$ cat src/rtl/i_decode_if.sv
// Decode-stage bus: IF/ID inputs, writeback port, flush, and the registered ID/EX outputs.
// master = surrounding pipeline (fetch/writeback/execute), slave = i_decode.
`ifndef WORD
`define WORD 32
`endif

interface i_decode_if;
    logic [`WORD-1:0] nPC_id;
    logic [`WORD-1:0] IR_id;
    logic             wb_RegWrite;
    logic [4:0]       wb_WriteReg;
    logic [`WORD-1:0] wb_WriteData;
    logic             flush;
    logic             stall;
    logic [`WORD-1:0] nPC_ex;
    logic [`WORD-1:0] rd1_ex;
    logic [`WORD-1:0] rd2_ex;
    logic [`WORD-1:0] imm_ex;
    logic [4:0]       rt_ex;
    logic [4:0]       rd_ex;
    logic             RegWrite_ex;
    logic             MemtoReg_ex;
    logic             Branch_ex;
    logic             MemRead_ex;
    logic             MemWrite_ex;
    logic             RegDst_ex;
    logic             ALUSrc_ex;
    logic [1:0]       ALUOp_ex;

    modport master (
        output nPC_id, IR_id, wb_RegWrite, wb_WriteReg, wb_WriteData, flush,
        input  stall, nPC_ex, rd1_ex, rd2_ex, imm_ex, rt_ex, rd_ex,
               RegWrite_ex, MemtoReg_ex, Branch_ex, MemRead_ex, MemWrite_ex,
               RegDst_ex, ALUSrc_ex, ALUOp_ex
    );

    modport slave (
        input  nPC_id, IR_id, wb_RegWrite, wb_WriteReg, wb_WriteData, flush,
        output stall, nPC_ex, rd1_ex, rd2_ex, imm_ex, rt_ex, rd_ex,
               RegWrite_ex, MemtoReg_ex, Branch_ex, MemRead_ex, MemWrite_ex,
               RegDst_ex, ALUSrc_ex, ALUOp_ex
    );
endinterface

$ cat src/rtl/i_decode.sv
// Instruction-decode stage: register file, immediate extension, control decode, load-use stall, ID/EX buffer.
// Optional REGFILE_BYPASS_EN: same-cycle writeback data is forwarded onto the register-file read ports.
`ifndef WORD
`define WORD 32
`endif

module i_decode #(
    parameter int unsigned NREG = 32
) (
    input  logic       clk,
    input  logic       reset,
    i_decode_if.slave  bus
);
    typedef enum logic [5:0] {
        OP_RTYPE = 6'b000000,
        OP_BEQ   = 6'b000100,
        OP_LW    = 6'b100011,
        OP_SW    = 6'b101011
    } opcode_e;

    typedef struct packed {
        logic       reg_write;
        logic       memto_reg;
        logic       branch;
        logic       mem_read;
        logic       mem_write;
        logic       reg_dst;
        logic       alu_src;
        logic [1:0] alu_op;
    } ctrl_t;

    logic [`WORD-1:0] r_rf [NREG];

    logic [5:0]       w_op;
    logic [4:0]       w_rs;
    logic [4:0]       w_rt;
    logic [4:0]       w_rd;
    logic [`WORD-1:0] w_imm;
    logic [`WORD-1:0] w_rd1;
    logic [`WORD-1:0] w_rd2;
    ctrl_t            w_ctrl;
    logic             w_uses_rt;
    logic             w_stall;

    logic [`WORD-1:0] r_nPC;
    logic [`WORD-1:0] r_rd1;
    logic [`WORD-1:0] r_rd2;
    logic [`WORD-1:0] r_imm;
    logic [4:0]       r_rt;
    logic [4:0]       r_rd;
    ctrl_t            r_ctrl;

    assign w_op  = bus.IR_id[31:26];
    assign w_rs  = bus.IR_id[25:21];
    assign w_rt  = bus.IR_id[20:16];
    assign w_rd  = bus.IR_id[15:11];
    assign w_imm = {{(`WORD-16){bus.IR_id[15]}}, bus.IR_id[15:0]};

    always_ff @(posedge clk) begin
        if (reset) begin
            for (int unsigned i = 0; i < NREG; i++) begin
                r_rf[i] <= '0;
            end
        end else if (bus.wb_RegWrite && bus.wb_WriteReg != 5'd0) begin
            r_rf[bus.wb_WriteReg] <= bus.wb_WriteData;
        end
    end

    always_comb begin
        w_rd1 = (w_rs == 5'd0) ? '0 : r_rf[w_rs];
        w_rd2 = (w_rt == 5'd0) ? '0 : r_rf[w_rt];
`ifdef REGFILE_BYPASS_EN
        if (bus.wb_RegWrite && bus.wb_WriteReg == w_rs && w_rs != 5'd0) begin
            w_rd1 = bus.wb_WriteData;
        end
        if (bus.wb_RegWrite && bus.wb_WriteReg == w_rt && w_rt != 5'd0) begin
            w_rd2 = bus.wb_WriteData;
        end
`endif
    end

    always_comb begin
        w_ctrl    = '0;
        w_uses_rt = 1'b0;
        case (w_op)
            OP_RTYPE: begin
                w_ctrl.reg_dst   = 1'b1;
                w_ctrl.reg_write = 1'b1;
                w_ctrl.alu_op    = 2'b10;
                w_uses_rt        = 1'b1;
            end
            OP_LW: begin
                w_ctrl.alu_src   = 1'b1;
                w_ctrl.memto_reg = 1'b1;
                w_ctrl.reg_write = 1'b1;
                w_ctrl.mem_read  = 1'b1;
            end
            OP_SW: begin
                w_ctrl.alu_src   = 1'b1;
                w_ctrl.mem_write = 1'b1;
                w_uses_rt        = 1'b1;
            end
            OP_BEQ: begin
                w_ctrl.branch    = 1'b1;
                w_ctrl.alu_op    = 2'b01;
                w_uses_rt        = 1'b1;
            end
            default: begin
                w_ctrl    = '0;
                w_uses_rt = 1'b0;
            end
        endcase
    end

    // A load in EX whose target feeds this instruction; the bubble it causes clears MemRead_ex and releases it.
    assign w_stall = !reset && r_ctrl.mem_read && (r_rt != 5'd0) &&
                     ((r_rt == w_rs) || (w_uses_rt && (r_rt == w_rt)));

    always_ff @(posedge clk) begin
        if (reset) begin
            r_nPC  <= '0;
            r_rd1  <= '0;
            r_rd2  <= '0;
            r_imm  <= '0;
            r_rt   <= '0;
            r_rd   <= '0;
            r_ctrl <= '0;
        end else begin
            r_nPC  <= bus.nPC_id;
            r_rd1  <= w_rd1;
            r_rd2  <= w_rd2;
            r_imm  <= w_imm;
            r_rt   <= w_rt;
            r_rd   <= w_rd;
            r_ctrl <= (bus.flush || w_stall) ? '0 : w_ctrl;
        end
    end

    assign bus.stall       = w_stall;
    assign bus.nPC_ex      = r_nPC;
    assign bus.rd1_ex      = r_rd1;
    assign bus.rd2_ex      = r_rd2;
    assign bus.imm_ex      = r_imm;
    assign bus.rt_ex       = r_rt;
    assign bus.rd_ex       = r_rd;
    assign bus.RegWrite_ex = r_ctrl.reg_write;
    assign bus.MemtoReg_ex = r_ctrl.memto_reg;
    assign bus.Branch_ex   = r_ctrl.branch;
    assign bus.MemRead_ex  = r_ctrl.mem_read;
    assign bus.MemWrite_ex = r_ctrl.mem_write;
    assign bus.RegDst_ex   = r_ctrl.reg_dst;
    assign bus.ALUSrc_ex   = r_ctrl.alu_src;
    assign bus.ALUOp_ex    = r_ctrl.alu_op;
endmodule

$ cat src/flat_wrapper.sv
// flat-port wrapper written by rule: the top's interface ports become plain ports
module i_decode_flat 
#(
    parameter int unsigned NREG = 32
)
  (clk, reset, bus_nPC_id, bus_IR_id, bus_wb_RegWrite, bus_wb_WriteReg, bus_wb_WriteData, bus_flush, bus_stall, bus_nPC_ex, bus_rd1_ex, bus_rd2_ex, bus_imm_ex, bus_rt_ex, bus_rd_ex, bus_RegWrite_ex, bus_MemtoReg_ex, bus_Branch_ex, bus_MemRead_ex, bus_MemWrite_ex, bus_RegDst_ex, bus_ALUSrc_ex, bus_ALUOp_ex);
  i_decode_if bus_i ();
  input  logic clk;
  input  logic reset;
  input wire logic [$bits(bus_i.nPC_id)-1:0] bus_nPC_id;
  input wire logic [$bits(bus_i.IR_id)-1:0] bus_IR_id;
  input wire logic [$bits(bus_i.wb_RegWrite)-1:0] bus_wb_RegWrite;
  input wire logic [$bits(bus_i.wb_WriteReg)-1:0] bus_wb_WriteReg;
  input wire logic [$bits(bus_i.wb_WriteData)-1:0] bus_wb_WriteData;
  input wire logic [$bits(bus_i.flush)-1:0] bus_flush;
  output wire logic [$bits(bus_i.stall)-1:0] bus_stall;
  output wire logic [$bits(bus_i.nPC_ex)-1:0] bus_nPC_ex;
  output wire logic [$bits(bus_i.rd1_ex)-1:0] bus_rd1_ex;
  output wire logic [$bits(bus_i.rd2_ex)-1:0] bus_rd2_ex;
  output wire logic [$bits(bus_i.imm_ex)-1:0] bus_imm_ex;
  output wire logic [$bits(bus_i.rt_ex)-1:0] bus_rt_ex;
  output wire logic [$bits(bus_i.rd_ex)-1:0] bus_rd_ex;
  output wire logic [$bits(bus_i.RegWrite_ex)-1:0] bus_RegWrite_ex;
  output wire logic [$bits(bus_i.MemtoReg_ex)-1:0] bus_MemtoReg_ex;
  output wire logic [$bits(bus_i.Branch_ex)-1:0] bus_Branch_ex;
  output wire logic [$bits(bus_i.MemRead_ex)-1:0] bus_MemRead_ex;
  output wire logic [$bits(bus_i.MemWrite_ex)-1:0] bus_MemWrite_ex;
  output wire logic [$bits(bus_i.RegDst_ex)-1:0] bus_RegDst_ex;
  output wire logic [$bits(bus_i.ALUSrc_ex)-1:0] bus_ALUSrc_ex;
  output wire logic [$bits(bus_i.ALUOp_ex)-1:0] bus_ALUOp_ex;
  assign bus_i.nPC_id = bus_nPC_id;
  assign bus_i.IR_id = bus_IR_id;
  assign bus_i.wb_RegWrite = bus_wb_RegWrite;
  assign bus_i.wb_WriteReg = bus_wb_WriteReg;
  assign bus_i.wb_WriteData = bus_wb_WriteData;
  assign bus_i.flush = bus_flush;
  assign bus_stall = bus_i.stall;
  assign bus_nPC_ex = bus_i.nPC_ex;
  assign bus_rd1_ex = bus_i.rd1_ex;
  assign bus_rd2_ex = bus_i.rd2_ex;
  assign bus_imm_ex = bus_i.imm_ex;
  assign bus_rt_ex = bus_i.rt_ex;
  assign bus_rd_ex = bus_i.rd_ex;
  assign bus_RegWrite_ex = bus_i.RegWrite_ex;
  assign bus_MemtoReg_ex = bus_i.MemtoReg_ex;
  assign bus_Branch_ex = bus_i.Branch_ex;
  assign bus_MemRead_ex = bus_i.MemRead_ex;
  assign bus_MemWrite_ex = bus_i.MemWrite_ex;
  assign bus_RegDst_ex = bus_i.RegDst_ex;
  assign bus_ALUSrc_ex = bus_i.ALUSrc_ex;
  assign bus_ALUOp_ex = bus_i.ALUOp_ex;
  i_decode #(.NREG(NREG)) u_core (.clk(clk), .reset(reset), .bus(bus_i));
endmodule
$ cat config.mk
export PLATFORM = asap7
export DESIGN_NAME = i_decode_flat
export DESIGN_NICKNAME = d
export VERILOG_FILES = /design/src/rtl/i_decode_if.sv /design/src/rtl/i_decode.sv /design/src/flat_wrapper.sv
export SDC_FILE = /design/constraint.sdc
export NUM_CORES = 2
export LEC_CHECK = 0
export ABC_AREA = 1
export ABC_CLOCK_PERIOD_IN_PS = 470
export BUFFER_PORTS_ARGS = -buffer_cell BUFx4_ASAP7_75t_R
export CAP_MARGIN = 10
export CORE_MARGIN = 2
export CORE_UTILIZATION = 35
export CORNER = TC
export CTS_CLUSTER_DIAMETER = 25
export DETAILED_ROUTE_END_ITERATION = 12
export GPL_ROUTABILITY_DRIVEN = 0
export MAX_ROUTING_LAYER = M5
export PLACE_DENSITY = 0.59
export SYNTH_ARGS = -nofsm -noshare
export SYNTH_HDL_FRONTEND = slang
export SYNTH_SLANG_ARGS = --single-unit
$ cat constraint.sdc
# times in ps, capacitances in fF
create_clock -name clk -period 470 [get_ports clk]
set_clock_uncertainty 10 [all_clocks]
set_input_delay 94 -clock clk [delete_from_list [all_inputs] [get_ports clk]]
set_output_delay 94 -clock clk [all_outputs]
set_load 0.5 [all_outputs]
==> metrics.csv <==
stage,metric,value,unit
timing,setup-violations-final,0,
timing,setup_tns,0,ps
clock_tree,cts_resized,0,
floorplan,fp.dieW,55.1,µm
route,vias_per_cell,9.51,
min_path,whs_path_depth,3,
route,firstDrtPassIters,4,
final_layout,final_area,963,µm²
clock_tree,root_buffer,BUFx16f,
global_routing,overflow,0,
final_layout,instances_no_fill,7216,
route,dr.max_layer_used,M5,
global_routing,grt_pass1_vias,58640,
outcome,status,finished clean,
worst_setup_path,cp-end-kind,output port,
route,drt_first_iter_violations,1119,
floorplan,io_pins,253,
timing,slew_headroom,0.106,
timing,fmax,2.33,GHz
floorplan,dieHeight,55.1,µm
final_layout,nets,6707,
route,route.detailed.drc,0,
route,wl,30.9,mm
route,wl_per_cell,4.29,µm
synthesis,postSynthAreaPerCell,0.137,µm²
place,dp_cells,7026,
final_layout,area_growth,5.30,%
route,dr_total_vias,68615,
worst_setup_path,critPathArrivalTime,325,ps
synthesis,ys_types,38,
timing,whs,21.3,ps
worst_setup_path,rrSetupSlack,190,ps
synthesis,synth-seq-cells,1117,
clock_tree,cts.sink_count,1117,
worst_setup_path,crit_type,reg2out,
synthesis,syn-num-nets,6762,
worst_setup_path,r2r_start,u_core.bus.rt_ex[4],
worst_setup_path,cp_max_fo,4,
synthesis,syn_area,915,µm²
route,final_antenna_net_count,0,
worst_setup_path,required,366,ps
timing,hold_viol,0,
synthesis,synth_top_area_frac,0.356,
clock_tree,cts_tree,done,
clock_tree,clk_pin_slew,18,ps
synthesis,synth_commonest_cells,"DFFHQNx1, OAI21x1, OAI22x1",
min_path,min-delay-path-class,in2reg,
worst_setup_path,start_kind,flip-flop,
place,io_buffers,252,
route,wl_m3,15.0,mm
timing,drv_slew,0,
clock_tree,ctsHoldBuffers,80,
timing,grt_setup_unrepaired,no,
global_routing,grt_util_all_layers,0.153,
final_layout,drive_above_1_share,0.211,
synthesis,synth_ff_type,DFFHQNx1,
place,dpl.hpwl,19.5,mm
timing,fin_crit_sh,0.913,
place,dpl_cell_area,923,µm²
synthesis,synth_area_leaders,"DFFHQNx1, OAI21x1, OAI22x1",
synthesis,postSynthCellCount,6657,
power,peakVddDrop,3.65,mV
floorplan,fp-row-count,188,
global_routing,grt_pass1_wl,42.6,mm
job,drv_cap,0,
clock_tree,postCtsSetupRepairBufs,0,
clock_tree,clockBufferDepth,3,
route,wl_m4,3.79,mm
worst_setup_path,r2r-end,u_core.bus.RegWrite_ex,
min_path,worstHoldStart,bus_IR_id[29],
worst_setup_path,reg2reg_depth,6,
synthesis,synthArstFlopShare,0,
power,power_density,6780,nW/µm²
synthesis,synth_warnings,1,
global_routing,grt_max_degree,78,
clock_tree,cts_buffers,60,
timing,period_needed,429,ps
power,p_leak,827,nW
floorplan,start_util,0.353,
synthesis,yosysMostFrequentCell,DFFHQNx1,
clock_tree,h-tree-depth,2,
min_path,min_delay_worst_endpoint,u_core.bus.MemWrite_ex,
synthesis,yosysTopAreaCell,DFFHQNx1,
timing,tightest_slew,286,ps
floorplan,core,2590,µm²
route,drt-m2-wl,11.3,mm
floorplan,dieArea,3040,µm²
clock_tree,clock_latency,106,ps
synthesis,yosysSeqAreaShare,0.356,
final_layout,antenna_cells,0,
==> how the worst max path moves through the flow <==
stage | start | endpoint | slack, ps | cells past startpoint
after detailed placement | bus_IR_id[17] | u_core.bus.rd2_ex[26] | -0.4 | 10
after global routing | u_core.bus.rt_ex[4] | bus_stall | 18 | 6
after global placement | bus_IR_id[17] | u_core.bus.rd2_ex[26] | 0.4 | 10
after floorplan | reset | u_core.r_rf[24][14] | 134 | 10
after CTS | u_core.bus.rt_ex[4] | bus_stall | 17 | 6
final | u_core.bus.rt_ex[4] | bus_stall | 41 | 6
==> final cells by class <==
class                      instances  area (µm²)
multi-input combinational       4391         501
timing repair buffer             624        66.1
clock inverter                    15        1.78
tap                              566        16.5
inverter                         408        18.7
fill                           11627        1630
sequential                      1117         326
clock buffer                      95        33.2
==> critical path, cell delays in order (launching register included) <==
cell and delay [ps]:
DFFHQNx1 82, XOR2x2 45, NAND3x1 18, NOR2x1 15
AOI21x1 19, NOR2x1 13, BUFx4 27
==> report_power, final <==
part | total (mW) | leakage [nW] | internal, mW | switching [mW]
clock network | 2.66 | 54.8 | 1.58 | 1.07
logic | 0.984 | 527 | 0.329 | 0.654
registers | 2.90 | 245 | 2.86 | 0.0334
==> flip-flops by register name (all words and copies together) (netlist names) <==
register,cells
u_core.bus.imm_ex,12
u_core.bus.rd_ex,4
u_core.bus.MemWrite_ex,1
u_core.bus.Branch_ex,1
u_core.bus.RegWrite_ex,1
u_core.bus.RegDst_ex,1
u_core.bus.rt_ex,5
u_core.bus.ALUSrc_ex,1
u_core.bus.nPC_ex,32
u_core.bus.rd2_ex,32
u_core.bus.MemtoReg_ex,1
u_core.bus.rd1_ex,32
u_core.bus.ALUOp_ex,2
u_core.r_rf,992
==> through the flow <==
step | util | worst slack, ps | total power [mW]
floorplan | - | 134 | 3.72
global placement | 0.356 | 0.396 | 3.95
detailed placement | 0.356 | -0.378 | 3.95
CTS | 0.372 | 16.7 | 6.52
global route | 0.372 | 18.4 | 6.63
finish | 0.372 | 40.7 | 6.54
==> kinds of logic (layout without fill, tap and decap cells) <==
family | after synthesis | count (layout) | synth area share
xor gates and xnor gates | 10 | 10 | 0.00175
buffers and inverters | 1149 | 1142 | 0.0962
DFF | 1117 | 1117 | 0.356
and+or+nand+nor | 1433 | 1433 | 0.151
AOI/OAI and AO/OA | 2948 | 2948 | 0.395
==> layer usage <==
metal,vias up,global-route usage
M1,23312,-
M2,39320,0.270
M3,5425,0.243
M4,558,0.0384
M5,0,0.0195
M6,0,-
M7,-,-
==> cell usage in the layout, fill, tap and decap left out, types with 250 or more instances in the layout <==
cell type,n
BUFx4,250
DFFHQNx1,1117
OA21x2,297
INVx1,387
OR3x1,453
AOI21x1,327
OAI21x1,907
NOR2x1,411
AND2x2,276
OAI22x1,708
AO21x1,445
No activity file was read; power rests on OpenSTA's default activity.
